<file path="config.mk">
export PLATFORM = ihp-sg13g2
export DESIGN_NAME = tlights_monitor
export DESIGN_NICKNAME = d
export VERILOG_FILES = /design/src/rtl/tlights_pkg.sv /design/src/rtl/tlights_decode.sv /design/src/rtl/tlights_monitor.sv
export SDC_FILE = /design/constraint.sdc
export NUM_CORES = 1
export LEC_CHECK = 0
export BUFFER_PORTS_ARGS = -buffer_cell sg13g2_buf_2
export CORE_ASPECT_RATIO = 0.75
export CORE_MARGIN = 24
export CORE_UTILIZATION = 55
export CTS_CLUSTER_SIZE = 6
export DETAILED_ROUTE_END_ITERATION = 10
export GPL_TIMING_DRIVEN = 1
export PLACE_DENSITY = 0.77
export SLEW_MARGIN = 20
export SYNTH_ARGS = -nofsm -noshare
export SYNTH_HDL_FRONTEND = slang
export SYNTH_HIERARCHICAL = 1
export SYNTH_SLANG_ARGS = --single-unit
</file>
<file path="constraint.sdc">
create_clock -name clk -period 1.7 [get_ports clk]
set_clock_uncertainty 0.2 [all_clocks]
set_input_delay 0.34 -clock clk [delete_from_list [all_inputs] [get_ports clk]]
set_output_delay 0.34 -clock clk [all_outputs]
set_load 0.02 [all_outputs]
</file>
<file path="src/rtl/tlights_pkg.sv">
// tlights_pkg: shared light codes and state/phase/fault enums for the traffic-light monitor.
package tlights_pkg;
    localparam logic [2:0] RAG_RED       = 3'b100;
    localparam logic [2:0] RAG_RED_AMBER = 3'b110;
    localparam logic [2:0] RAG_GREEN     = 3'b001;
    localparam logic [2:0] RAG_AMBER     = 3'b010;

    typedef enum logic [1:0] {PH_RED, PH_RED_AMBER, PH_GREEN, PH_AMBER} phase_t;
    typedef enum logic [1:0] {FC_NONE, FC_ILLEGAL, FC_BAD_TRANS, FC_STUCK} fault_code_t;
    typedef enum logic [1:0] {ST_UNSYNC, ST_TRACK, ST_FAULT} state_t;
endpackage

</file>
<file path="src/rtl/tlights_decode.sv">
// tlights_decode: combinational decode of a rag code into legality, phase and successor code.
//   rag   - observed {red,amber,green}
//   legal - rag is one of the four legal codes
//   phase - decoded light (PH_RED for illegal codes)
//   succ  - next legal code in the cycle (RAG_RED for illegal codes)
module tlights_decode
    import tlights_pkg::*;
(
    input  logic [2:0] rag,
    output logic       legal,
    output phase_t     phase,
    output logic [2:0] succ
);
    always_comb begin
        legal = 1'b1;
        phase = PH_RED;
        succ  = RAG_RED;
        case (rag)
            RAG_RED:       begin phase = PH_RED;       succ = RAG_RED_AMBER; end
            RAG_RED_AMBER: begin phase = PH_RED_AMBER; succ = RAG_GREEN;     end
            RAG_GREEN:     begin phase = PH_GREEN;     succ = RAG_AMBER;     end
            RAG_AMBER:     begin phase = PH_AMBER;     succ = RAG_RED;       end
            default:       legal = 1'b0;
        endcase
    end
endmodule

</file>
<file path="src/rtl/tlights_monitor.sv">
// tlights_monitor: checks a traffic-light code stream for legal codes, order and stuck lights.
//   clk, rst_n  - clock, asynchronous active-low reset
//   rag         - sampled light code {red,amber,green}
//   clear       - synchronous pulse: clears fault/rounds and forces resync
//   in_sync     - tracking a verified sequence
//   fault       - sticky error flag; fault_code gives the cause
//   phase       - decode of the last legal sample
//   rounds      - completed cycles (saturating at 255)
module tlights_monitor
    import tlights_pkg::*;
#(
    parameter int STUCK_LIMIT = 16
) (
    input  logic       clk,
    input  logic       rst_n,
    input  logic [2:0] rag,
    input  logic       clear,
    output logic       in_sync,
    output logic       fault,
    output logic [1:0] fault_code,
    output logic [1:0] phase,
    output logic [7:0] rounds
);
    localparam int HW = $clog2(STUCK_LIMIT + 1);

    state_t     state;
    logic [2:0] prev;
    logic [2:0] expect_next;
    logic [HW-1:0] hold;
    logic       legal;
    phase_t     dec_phase;
    logic [2:0] dec_succ;

    tlights_decode u_decode (
        .rag   (rag),
        .legal (legal),
        .phase (dec_phase),
        .succ  (dec_succ)
    );

    // The successor of prev is captured whenever prev is loaded, so a single
    // decoder on rag serves both the phase output and the order check.
    always_ff @(posedge clk or negedge rst_n) begin
        if (!rst_n) begin
            state       <= ST_UNSYNC;
            in_sync     <= 1'b0;
            fault       <= 1'b0;
            fault_code  <= FC_NONE;
            phase       <= PH_RED;
            rounds      <= 8'd0;
            prev        <= RAG_RED;
            expect_next <= RAG_RED_AMBER;
            hold        <= '0;
        end else begin
            if (legal) phase <= dec_phase;
            if (clear) begin
                state       <= ST_UNSYNC;
                in_sync     <= 1'b0;
                fault       <= 1'b0;
                fault_code  <= FC_NONE;
                rounds      <= 8'd0;
                prev        <= RAG_RED;
                expect_next <= RAG_RED_AMBER;
                hold        <= '0;
            end else begin
                case (state)
                    ST_UNSYNC: begin
                        if (!legal) begin
                            state      <= ST_FAULT;
                            fault      <= 1'b1;
                            fault_code <= FC_ILLEGAL;
                        end else if (rag == RAG_RED) begin
                            state       <= ST_TRACK;
                            in_sync     <= 1'b1;
                            prev        <= rag;
                            expect_next <= dec_succ;
                            hold        <= HW'(1);
                        end
                    end
                    ST_TRACK: begin
                        if (!legal) begin
                            state      <= ST_FAULT;
                            in_sync    <= 1'b0;
                            fault      <= 1'b1;
                            fault_code <= FC_ILLEGAL;
                        end else if (rag == prev) begin
                            if (hold == HW'(STUCK_LIMIT)) begin
                                state      <= ST_FAULT;
                                in_sync    <= 1'b0;
                                fault      <= 1'b1;
                                fault_code <= FC_STUCK;
                            end else begin
                                hold <= hold + HW'(1);
                            end
                        end else if (rag == expect_next) begin
                            prev        <= rag;
                            expect_next <= dec_succ;
                            hold        <= HW'(1);
                            if (prev == RAG_AMBER && rounds != 8'hFF) rounds <= rounds + 8'd1;
                        end else begin
                            state      <= ST_FAULT;
                            in_sync    <= 1'b0;
                            fault      <= 1'b1;
                            fault_code <= FC_BAD_TRANS;
                        end
                    end
                    default: ;
                endcase
            end
        end
    end
endmodule
</file>
Yosys cells after proc, flatten, opt, wreduce, memory -nomap -nowiden:

Index checks and enable logic that the tools add are counted.

* register bits after elaboration: 27
* input bits: 6
* output and inout port bits: 14
* word-level logic and storage cells: 107

* add/sub/neg operators: 2
* equal/unequal tests: 22
* mux-type cells: 60
* reduce and logical (&&, ||, !) cells: 14

Operators by type and width (number)
* 8-bit two-way mux: 6
* 3-bit two-way mux: 12
* 5-bit two-way mux: 7
* 2-bit two-way mux: 12
* 3-bit != test (second input constant): 6
* 1-bit two-way mux: 14
* 4-bit != test (second input constant): 3
* 3-bit case mux with 2 select lines: 2
* 6-bit AND reduction: 2
* 5-bit != test (second input constant): 2
* 5-bit case mux with 2 select lines: 1
* 5-bit AND reduction: 2
* 3-bit case mux with 3 select lines: 1
* 8-bit by 1-bit adder with 8-bit output (second input constant): 1
* 8-bit != test (second input constant): 1
* 2-bit case mux with 2 select lines: 2
* 4-bit AND reduction: 2
* 2-bit nonzero test: 4
* 3-bit by 2-bit == test with 1-bit output (second input constant): 2
* 3-bit == test: 2
* 3-bit == test (second input constant): 2
* 2-bit case mux with 3 select lines: 1
* 5-bit by 1-bit adder with 5-bit output (second input constant): 1
* 5-bit == test (second input constant): 1
* other kinds (8): 9

Logic depth before layout (Yosys ltp):

Gate-level depths: netlist (run 1).

* depth in word-level cells: 8
* mapped depth: 9
* depth with buffers taken out: 7

By module:

Netlist (run 1), hierarchy kept.

By module, submodules not included
* tlights_monitor: instances 1, cells an instance 166, area each 2774.1 um^2, seq. area each 1322.7 um^2
* tlights_decode: instances 1, cells an instance 11, area each 112.5 um^2, seq. area each 0.0 um^2

Worst setup path after synthesis (run 1):

Ideal clock, no wire load.

* path type: input to register
* start: in rag[1]
* end: reg rounds[1]
* setup time: 0.126 ns
* arrival time: 1.251 ns
* data required time: 1.374 ns
* slack: 0.123 ns
* cell stages on the path: 9
* path buffers: 2
* cell sequence: nor2_1 xnor2_1 buf_8 nand3b_1 nor2_1 nand4_1 buf_2 or3_1 a21oi_1

* word-level cells in the longest chain between the ends: 5
* elaborated cells on any way between the ends: 12
* classes of those cells: eq/ne: 7; mux: 1; reduce/logical: 4

Ends and longest elaborated chain
* from (decl): line tlights_monitor.sv:16 `input logic [2:0] rag,`
* 3-bit == test, or another cell as far along: line tlights_decode.sv:18 `case (rag)`
* 4-bit OR reduction (no source line) *
* 1-bit two-way mux *: line tlights_decode.sv:18
* named net legal: line tlights_monitor.sv:30 `logic legal;`
* 2-bit nonzero test (no source line) *
* 5-bit AND reduction (no source line) *
* to (signal assigned): line tlights_monitor.sv:99 `if (prev == RAG_AMBER && rounds != 8'hFF) rounds <= rounds + 8'd1;`
* to (decl): line tlights_monitor.sv:22 `output logic [7:0] rounds`

The timed path passes the listed nets; every way through them passes the cells marked *.
A chain may end at the register's enable or synchronous reset.

Worst setup path in the final report (run 1):

* start: in rag[1]
* end: reg rounds[2]

The elaborated chain is that of the path after synthesis.

==> impl_metrics.env, run 1 <==
export IMPL_critPathCaptureType="register"
export IMPL_drc=0
export IMPL_rsz0062_at_grt="false"
export IMPL_seq_area_frac_synth_pct=45.8
export IMPL_post_place_cells=213
export IMPL_cts_hold_buf=0
export IMPL_dpl_hpwl_um=4060
export IMPL_place_ws_ns=0.0343
export IMPL_seq_power_share_pct=71.9
export IMPL_synthCells=177
export IMPL_cp_arrival_ns=1.35
export IMPL_net_switching_power_w=0.000198
export IMPL_core_sq_um=4740
export IMPL_drv_fanout=0
export IMPL_final_hold_viol_count=0
export IMPL_min_path_cells=2
export IMPL_max_stage_delay_ns=0.14
export IMPL_h_tree_depth=2
export IMPL_vias=1373
export IMPL_comb_power_share_pct=9.5
export IMPL_first_global_vias=1406
export IMPL_clock_latency_ns=0.19
export IMPL_crit_fanout=8
export IMPL_hp_class="reg2reg"
export IMPL_drtPass1Iterations=4
export IMPL_ios=20
export IMPL_fin_cells=219
export IMPL_max_freq_mhz=676
export IMPL_power_density_nw_per_um2=383
export IMPL_p_leak_nw=109
export IMPL_cts_tree="built"
export IMPL_power_w=0.00124
export IMPL_cts_root_buf="buf_4"
export IMPL_post_synth_num_cell_types=31
export IMPL_status="finished clean"
export IMPL_port_buffers=19
export IMPL_yosysWarnings=4
export IMPL_netSwitchingFraction_pct=16.0
export IMPL_syn_num_nets=183
export IMPL_reg2reg_depth=5
export IMPL_drv_slew=0
export IMPL_row_count=15
export IMPL_critPathLaunchType="input pin"
export IMPL_p_clk_share_pct=18.7
export IMPL_setup_viol=0
export IMPL_cts_resized=0
export IMPL_critical_path_required_ns=1.57
export IMPL_routabilityCongestion=0.497
export IMPL_start_util_pct=61.0
export IMPL_ir_drop_v=0.00341
export IMPL_intPower_w=0.00104
export IMPL_n_antenna_cell=0
export IMPL_synth_avg_cell_area_sq_um=16.3
export IMPL_setup_slack_ns=0.220
export IMPL_grt_pass1_wl_um=8550
export IMPL_cap_violations=0
export IMPL_wl_per_cell_um=22.9
export IMPL_final_nets=226
export IMPL_die_x_um=132
export IMPL_clock_sinks=27
export IMPL_die_area_sq_um=14600
export IMPL_post_cts_setup_buffers=0
export IMPL_clockBufferDepth=2
export IMPL_tightest_slew_ns=0.275
export IMPL_crit_chain="buf_2, nor2_1, xnor2_1, nand3b_1, nor2_1, nand4_1, buf_4, buf_1, o21ai_1, a21oi_1"
export IMPL_setup_tns_ns=0
export IMPL_ys_ff_latch=27
export IMPL_max_slew_margin_rel_pct=89.0
export IMPL_crit_path_frequent_cell="nor2_1"
export IMPL_crit_family="simple AND/OR/NAND/NOR gates"
export IMPL_worst_path_max_delay_cell="nand3b_1"
export IMPL_netlist_area_sq_um=2890
export IMPL_ant_nets=0
export IMPL_die_h_um=111
export IMPL_grt_antenna_before_repair=0
export IMPL_routed_wl_um=5030
export IMPL_cts_buffers_inserted=5
export IMPL_nWellTaps=0
export IMPL_drtIter0Drc=90
export IMPL_grt_ovfl_total=0
export IMPL_path_depth=10
export IMPL_grt_usage_pct=5.06
export IMPL_clkTransAtPathRegs_ns=0.05
export IMPL_holdWs_ns=0.0900
export IMPL_vias_per_cell=6.27
export IMPL_period_minus_slack_ns=1.48
export IMPL_path_buf_inv=3
export IMPL_setup_worst_path_class="in2reg"
export IMPL_period_share_pct=87.1
export IMPL_grt_max_degree=9
export IMPL_area_delta_synth_final_pct=12.0
export IMPL_drive_gt1_share_pct=13.7
registers in the layout (all words and copies together), names as in the netlist:
name / flops
expect_next: 3
fault: 1
fault_code: 2
hold: 5
in_sync: 1
phase: 2
prev: 3
rounds: 8
state: 2
tightest hold or removal path, stage by stage (launching register included):
cell	delay (ns)
dfrbpq_1	0.18
a21oi_1	0.05
nor2_1	0.03
cells in the mapped netlist:
master | number | share of area, %
a21oi_2 | 2 | 1.0
nor2_2 | 1 | 0.38
a22oi_1 | 3 | 1.1
nand3b_1 | 2 | 0.88
mux2_2 | 1 | 0.69
nor2b_2 | 1 | 0.44
nand3_1 | 6 | 1.9
xnor2_1 | 7 | 3.5
and3_1 | 2 | 0.88
or3_1 | 5 | 2.2
a221oi_1 | 5 | 2.5
buf_8 | 2 | 1.6
o21ai_1 | 8 | 2.5
nor3_1 | 4 | 1.3
buf_2 | 1 | 0.31
inv_1 | 10 | 1.9
a21o_1 | 1 | 0.44
nor4_1 | 4 | 1.5
buf_1 | 3 | 0.75
nand4_1 | 2 | 0.75
mux2_1 | 11 | 6.9
xor2_1 | 3 | 1.5
and2_1 | 5 | 1.6
or2_1 | 2 | 0.63
nor2_1 | 18 | 4.5
and4_1 | 1 | 0.50
nand2b_1 | 3 | 0.94
nor2b_1 | 15 | 4.7
dfrbpq_1 | 27 | 46
nand2_1 | 10 | 2.5
a21oi_1 | 12 | 3.8
area by class of cell:
class	instances	area, sq um
Inverter	10	54.4
Multi-Input combinational cell	134	1430
Clock inverter	1	5.44
Fill cell	240	1500
Timing Repair Buffer	42	347
Clock buffer	5	72.6
Sequential cell	27	1320
layout by cell type, fill, tap and decap left out:
| cell type | synthesis | layout |
|---|---|---|
| or3_1 | 5 | 5 |
| nor2_2 | 1 | 1 |
| a21oi_2 | 2 | 2 |
| mux2_2 | 1 | 1 |
| nand2_1 | 10 | 10 |
| o21ai_1 | 8 | 8 |
| or2_1 | 2 | 2 |
| and3_1 | 2 | 2 |
| a221oi_1 | 5 | 5 |
| nand2b_1 | 3 | 3 |
| nor2_1 | 18 | 18 |
| inv_1 | 10 | 11 |
| a21oi_1 | 12 | 12 |
| nor3_1 | 4 | 4 |
| nor2b_2 | 1 | 1 |
| nor4_1 | 4 | 4 |
| nand3_1 | 6 | 6 |
| buf_2 | 1 | 19 |
| and2_1 | 5 | 5 |
| xor2_1 | 3 | 3 |
| buf_4 | 0 | 6 |
| nand4_1 | 2 | 2 |
| dfrbpq_1 | 27 | 27 |
| a22oi_1 | 3 | 3 |
| xnor2_1 | 7 | 7 |
| a21o_1 | 1 | 1 |
| mux2_1 | 11 | 11 |
| and4_1 | 1 | 1 |
| buf_1 | 3 | 22 |
| nor2b_1 | 15 | 15 |
| nand3b_1 | 2 | 2 |
kinds of logic after synthesis:
group                     after synthesis  synth area share [%]
and+or+nand+nor                        81                  25.6
AOI/OAI and AO/OA                      31                  11.4
DFF                                    27                  45.8
buffers and inverters                  16                  4.59
muxes                                  12                  7.61
xor gates and xnor gates               10                  5.03
path summary, 6_finish.rpt:
check | start | end | slack [ns]
min in group asynchronous | rst_n | expect_next[2]$_DFFE_PN1P_ | 0.20
min | fault_code[1]$_DFFE_PN0P_ | fault_code[1]$_DFFE_PN0P_ | 0.09
min reg2reg | fault_code[1]$_DFFE_PN0P_ | fault_code[1]$_DFFE_PN0P_ | 0.09
max | rag[1] | rounds[2]$_DFFE_PN0P_ | 0.22
max reg2reg | prev[2]$_DFFE_PN1P_ | hold[1]$_DFFE_PN0P_ | 0.28
max in group asynchronous | rst_n | rounds[3]$_DFFE_PN0P_ | 0.80
metal layers:
layer   vias up  routed length (um)  global-route usage (%)
Metal5        -                   7                       0
Metal3       34                2290                    8.19
Metal1      726                   -                       -
Metal4        2                 130                       0
Metal2      611                2600                    12.5
power by group through the flow:
stage / sequential (W) / clock (W) / combinational [W]
finish: 0.000890 / 0.000231 / 0.000118
global route: 0.000891 / 0.000262 / 0.000130
CTS: 0.000890 / 0.000238 / 0.000118
detailed placement: 0.000902 / 0 / 0.000118
global placement: 0.000901 / 0 / 0.000114
floorplan: 0.000907 / 0 / 0.0000699
stage by stage:
stage / util (%) / area (sq um)
5_1_grt: 68.3 / 3230
2_1_floorplan: - / 2890
3_3_place_gp: 66.6 / 3160
4_1_cts: 68.3 / 3230
3_5_place_dp: 66.6 / 3160
6_report: 68.3 / 3230
(Power assumes the default switching activity.)
==> run 2, diff against run 1 <==
==> constraint.sdc (replaced) <==
create_clock -name clk -period 1.7 [get_ports clk]
set_clock_uncertainty 0.2 [all_clocks]
set_input_delay 0.255 -clock clk [delete_from_list [all_inputs] [get_ports clk]]
set_output_delay 0.255 -clock clk [all_outputs]
set_load 0.02 [all_outputs]
==> run 2 against run 1 <==
Against the previous run: total power rose by 0.35%; clock power is 3% higher; sequential power about the same; first-iteration DRC count is 32% lower; cell area shrank 1.1%; sequential share of layout area increased by 0.46 points; clock-buffer cell count unchanged; non-clock buffer count down 4; critical path depth shrank 1; via count shrank 4.3%; setup slack got worse by 0.031 ns.
==> impl_metrics.env, run 2 (same netlist as run 1, synthesis figures left out) <==
export IMPL_status="finished clean"
export IMPL_cts_resized=0
export IMPL_power_density_nw_per_um2=389
export IMPL_r2r_end="state[0]$_DFFE_PN0P_"
export IMPL_first_global_vias=1411
export IMPL_fin_area_sq_um=3200
export IMPL_start_util_pct=61.0
export IMPL_grt_antenna_before_repair=0
export IMPL_regMostFlops="rounds"
export IMPL_cts_buffers_inserted=5
export IMPL_min_to="in_sync$_DFFE_PN0P_"
export IMPL_dpl_cell_area_sq_um=3120
export IMPL_p_leak_nw=107
export IMPL_die_area_sq_um=14600
export IMPL_grt_ovfl_total=0
export IMPL_cts_tree="built"
export IMPL_cap_violations=0
export IMPL_period_share_pct=88.9
export IMPL_critPathCaptureType="register"
export IMPL_row_count=15
export IMPL_final_common_cell="dfrbpq_1"
export IMPL_place_ws_ns=0.0157
export IMPL_drtIter0Drc=61
export IMPL_ir_drop_v=0.00435
export IMPL_comb_power_share_pct=9.3
export IMPL_setup_worst_path_class="in2reg"
export IMPL_drc=0
export IMPL_max_slew_margin_rel_pct=88.3
export IMPL_layout_common_cells="dfrbpq_1 (27), buf_2 (19), buf_1 (19), nor2_1 (18), nor2b_1 (15)"
export IMPL_rrSetupSlack_ns=0.23
export IMPL_power_w=0.00124
export IMPL_grt_pass1_wl_um=8330
export IMPL_fillers=255
export IMPL_crit_fanout=8
export IMPL_wl_per_cell_um=23.1
export IMPL_cts_hold_buf=0
export IMPL_seq_power_share_pct=71.6
export IMPL_area_delta_synth_final_pct=10.7
export IMPL_drtPass1Iterations=4
export IMPL_ant_nets=0
export IMPL_setup_tns_ns=0
export IMPL_critical_path_required_ns=1.57
export IMPL_n_antenna_cell=0
export IMPL_dpl_hpwl_um=3980
export IMPL_port_buffers=19
export IMPL_clockBufferDepth=2
export IMPL_clkTransAtPathRegs_ns=0.05
export IMPL_r2r_start="prev[2]$_DFFE_PN1P_"
export IMPL_clock_sinks=27
export IMPL_die_h_um=111
export IMPL_period_minus_slack_ns=1.51
export IMPL_rsz0062_at_grt="false"
export IMPL_post_cts_setup_buffers=0
export IMPL_core_sq_um=4740
export IMPL_die_x_um=132
export IMPL_grt_usage_pct=4.93
export IMPL_p_clk_share_pct=19.2
export IMPL_routabilityCongestion=0.497
export IMPL_h_tree_depth=2
export IMPL_hp_start="clear"
export IMPL_grt_max_degree=9
export IMPL_max_freq_mhz=662
export IMPL_routed_wl_um=4970
export IMPL_hp_class="in2reg"
export IMPL_drv_fanout=0
export IMPL_net_switching_power_w=0.000204
export IMPL_setup_viol=0
export IMPL_netSwitchingFraction_pct=16.4
export IMPL_tightest_slew_ns=0.293
export IMPL_clock_latency_ns=0.19
export IMPL_min_path_cells=2
export IMPL_drive_gt1_share_pct=13.5
export IMPL_drv_slew=0
export IMPL_setup_slack_ns=0.189
export IMPL_vias_per_cell=6.11
export IMPL_vias=1314
export IMPL_holdWs_ns=0.0319
export IMPL_nWellTaps=0
export IMPL_reg_top3="rounds (8), hold (5)"
export IMPL_critPathLaunchType="input pin"
export IMPL_final_hold_viol_count=0
export IMPL_intPower_w=0.00104
export IMPL_cp_arrival_ns=1.38
export IMPL_cts_root_buf="buf_4"
export IMPL_final_nets=222
export IMPL_ios=20
export IMPL_reg2reg_depth=5
export IMPL_largest_reg_flops=8
==> run 2: worst max path at each step <==
stage / from / to / slack (ns)
after floorplan: rag[1] / rounds[1]$_DFFE_PN0P_ / 0.21
after global placement: rag[1] / rounds[2]$_DFFE_PN0P_ / 0.07
after detailed placement: rag[1] / rounds[1]$_DFFE_PN0P_ / 0.02
after CTS: rag[1] / rounds[3]$_DFFE_PN0P_ / 0.21
after global routing: rag[1] / rounds[3]$_DFFE_PN0P_ / 0.08
final: rag[1] / rounds[3]$_DFFE_PN0P_ / 0.19
==> run 2: power by group through the flow <==
stage / registers [W] / logic, W / clock network [W]
after floorplan: 0.000907 / 0.0000699 / 0
after CTS: 0.000890 / 0.000116 / 0.000247
after detailed placement: 0.000902 / 0.000115 / 0
final: 0.000890 / 0.000115 / 0.000238
after global placement: 0.000901 / 0.000112 / 0
after global routing: 0.000891 / 0.000128 / 0.000272
==> run 2: layout make-up <==
type                       instances  area, sq um  area share, %
clock inverter                     1         5.44          0.170
inverter                          10         54.4           1.70
sequential                        27         1320           41.4
multi-input combinational        134         1430           44.8
clock buffer                       5         72.6           2.27
timing repair buffer              38          310           9.70
==> run 2: worst max-delay path, stage by stage <==
cell and delay [ns]:
buf_2 0.09, nor2_1 0.08, xnor2_1 0.17, nand3b_1 0.16, nor2_1 0.09, nand4_1 0.14
buf_1 0.16, or3_1 0.16, a21oi_1 0.07
==> run 2: layer usage <==
| metal | GRT usage [%] | wire length [um] |
|---|---|---|
| Metal5 | 0 | 0 |
| Metal4 | 0 | 74 |
| Metal3 | 8.53 | 2350 |
| Metal2 | 11.5 | 2540 |
==> run 2: metrics by stage <==
stage,util [%],std cells
global route,67.5,215
finish,67.5,215
floorplan,-,177
global placement,65.9,209
CTS,67.5,215
detailed placement,65.9,209
==> run 3, diff against run 2 <==
==> constraint.sdc (replaced) <==
create_clock -name clk -period 1.7 [get_ports clk]
set_clock_uncertainty 0.2 [all_clocks]
set_input_delay 0.085 -clock clk [delete_from_list [all_inputs] [get_ports clk]]
set_output_delay 0.085 -clock clk [all_outputs]
set_load 0.02 [all_outputs]
==> run 3 against run 2 <==
Against the previous run: via count is 1.7% higher; critical path depth shrank 4; cell area grew 0.11%; maximum frequency up 1.4%; routed wire length grew 0.32%; critical path type is now reg2reg; critical endpoint is now hold[1]$_DFFE_PN0P_.
==> impl_metrics.env, run 3 (same netlist as run 1, synthesis figures left out) <==
export IMPL_status="finished clean"
export IMPL_max_slew_margin_rel_pct=88.2
export IMPL_setup_slack_ns=0.209
export IMPL_worst_path_max_delay_cell="mux2_1"
export IMPL_layout_common_cells="dfrbpq_1 (27), buf_2 (19), nor2_1 (18), nor2b_1 (15), buf_1 (13)"
export IMPL_die_area_sq_um=14600
export IMPL_ios=20
export IMPL_cp_arrival_ns=1.36
export IMPL_ant_nets=0
export IMPL_clock_sinks=27
export IMPL_final_hold_viol_count=0
export IMPL_regMostFlops="rounds"
export IMPL_max_stage_delay_ns=0.28
export IMPL_h_tree_depth=2
export IMPL_crit_start="prev[2]$_DFFE_PN1P_"
export IMPL_p_leak_nw=111
export IMPL_cts_resized=0
export IMPL_final_common_cell="dfrbpq_1"
export IMPL_die_h_um=111
export IMPL_drtIter0Drc=82
export IMPL_port_buffers=19
export IMPL_vias=1336
export IMPL_max_freq_mhz=671
export IMPL_setup_viol=0
export IMPL_routabilityCongestion=0.497
export IMPL_clockBufferDepth=2
export IMPL_rrSetupSlack_ns=0.21
export IMPL_seq_power_share_pct=71.5
export IMPL_dpl_hpwl_um=3880
export IMPL_hp_class="in2reg"
export IMPL_p_clk_share_pct=19.1
export IMPL_register_area_sq_um=1320
export IMPL_crit_fanout=8
export IMPL_die_x_um=132
export IMPL_hp_start="rag[1]"
export IMPL_routed_wl_um=4980
export IMPL_wl_metal2_um=2490
export IMPL_intPower_w=0.00104
export IMPL_dr_wl_metal3_um=2410
export IMPL_place_ws_ns=0.140
export IMPL_critical_path_required_ns=1.57
export IMPL_r2r_end="hold[1]$_DFFE_PN0P_"
export IMPL_drtPass1Iterations=4
export IMPL_cap_violations=0
export IMPL_comb_power_share_pct=9.4
export IMPL_area_delta_synth_final_pct=10.9
export IMPL_ir_drop_v=0.00358
export IMPL_power_density_nw_per_um2=389
export IMPL_cts_buffers_inserted=5
export IMPL_r2r_start="prev[2]$_DFFE_PN1P_"
export IMPL_row_count=15
export IMPL_dpl_cell_area_sq_um=3090
export IMPL_critPathLaunchType="register"
export IMPL_grt_pass1_wl_um=8600
export IMPL_n_antenna_cell=0
export IMPL_drv_fanout=0
export IMPL_setup_tns_ns=0
export IMPL_drv_slew=0
export IMPL_cts_tree="built"
export IMPL_rsz0062_at_grt="false"
export IMPL_final_nets=219
export IMPL_period_minus_slack_ns=1.49
export IMPL_reg_top3="rounds (8), hold (5)"
export IMPL_finish_utilization_pct=67.6
export IMPL_wl_metal4_um=89
export IMPL_clkTransAtPathRegs_ns=0.05
export IMPL_drive_gt1_share_pct=14.2
export IMPL_period_share_pct=87.7
export IMPL_fin_area_sq_um=3200
export IMPL_vias_per_cell=6.30
export IMPL_critPathCaptureType="register"
export IMPL_core_sq_um=4740
export IMPL_reg2reg_depth=5
export IMPL_fillers=236
export IMPL_drc=0
export IMPL_nWellTaps=0
export IMPL_grt_ovfl_total=0
export IMPL_cts_root_buf="buf_4"
export IMPL_grt_antenna_before_repair=0
export IMPL_min_to="phase[0]$_DFFE_PN0P_"
export IMPL_setup_worst_path_class="reg2reg"
export IMPL_multi_input_area_sq_um=1430
export IMPL_grt_max_degree=9
export IMPL_tightest_slew_ns=0.297
export IMPL_wl_per_cell_um=23.5
export IMPL_crit_chain="xor2_1, and3_1, mux2_1, a221oi_1, nor3_1"
export IMPL_largest_reg_flops=8
export IMPL_net_switching_power_w=0.000204
export IMPL_grt_usage_pct=5.09
export IMPL_start_util_pct=61.0
export IMPL_clock_latency_ns=0.20
export IMPL_first_global_vias=1447
export IMPL_min_path_cells=3
export IMPL_netSwitchingFraction_pct=16.4
[run 3: power groups by stage]
| stage | Sequential [W] | Clock (W) | Combinational [W] |
|---|---|---|---|
| finish | 0.000891 | 0.000238 | 0.000117 |
| global route | 0.000891 | 0.000276 | 0.000130 |
| CTS | 0.000890 | 0.000251 | 0.000117 |
| detailed placement | 0.000902 | 0 | 0.000114 |
| global placement | 0.000901 | 0 | 0.000111 |
| floorplan | 0.000907 | 0 | 0.0000699 |
[run 3: critical path, delay by kind of cell, from the launching register on]
kind,cells,cell delay (ns)
simple gates,2,0.28
mux,1,0.28
compound gates,1,0.24
flops,1,0.22
xor+xnor,1,0.14
[run 3: cell type report]
cell class                 count  share of cell area (%)
multi-input combinational    134                    44.7
sequential                    27                    41.3
timing repair buffer          35                    9.81
clock buffer                   5                    2.27
inverter                      10                    1.70
clock inverter                 1                   0.170
[run 3: through the flow]
| stage | std cells | hold WS [ns] | power (W) |
|---|---|---|---|
| CTS | 212 | 0.0146 | 0.00126 |
| global placement | 204 | 0.0575 | 0.00101 |
| finish | 212 | 0.0271 | 0.00125 |
| detailed placement | 204 | 0.0596 | 0.00102 |
| global route | 212 | 0.0238 | 0.00130 |
| floorplan | 177 | -0.0180 | 0.000977 |
[run 3: how the worst max path moves through the flow]
stage | endpoint | slack (ns)
after CTS | hold[1]$_DFFE_PN0P_ | 0.23
after global routing | hold[1]$_DFFE_PN0P_ | 0.11
after global placement | hold[1]$_DFFE_PN0P_ | 0.16
after detailed placement | hold[2]$_DFFE_PN0P_ | 0.14
final | hold[1]$_DFFE_PN0P_ | 0.21
after floorplan | rounds[1]$_DFFE_PN0P_ | 0.38
[run 3: per-layer routing]
metal	track usage [%]	share of wire (%)	vias up
Metal1	-	-	702
Metal2	12.2	50	609
Metal3	8.50	48	25
Metal4	0.0314	1.8	0
Metal5	0	0	-
[run 3: repair_timing]
item,4_1_cts,5_1_grt
setup buffers,0,0
endpoints found under the hold margin,8,0
hold buffers,2,0
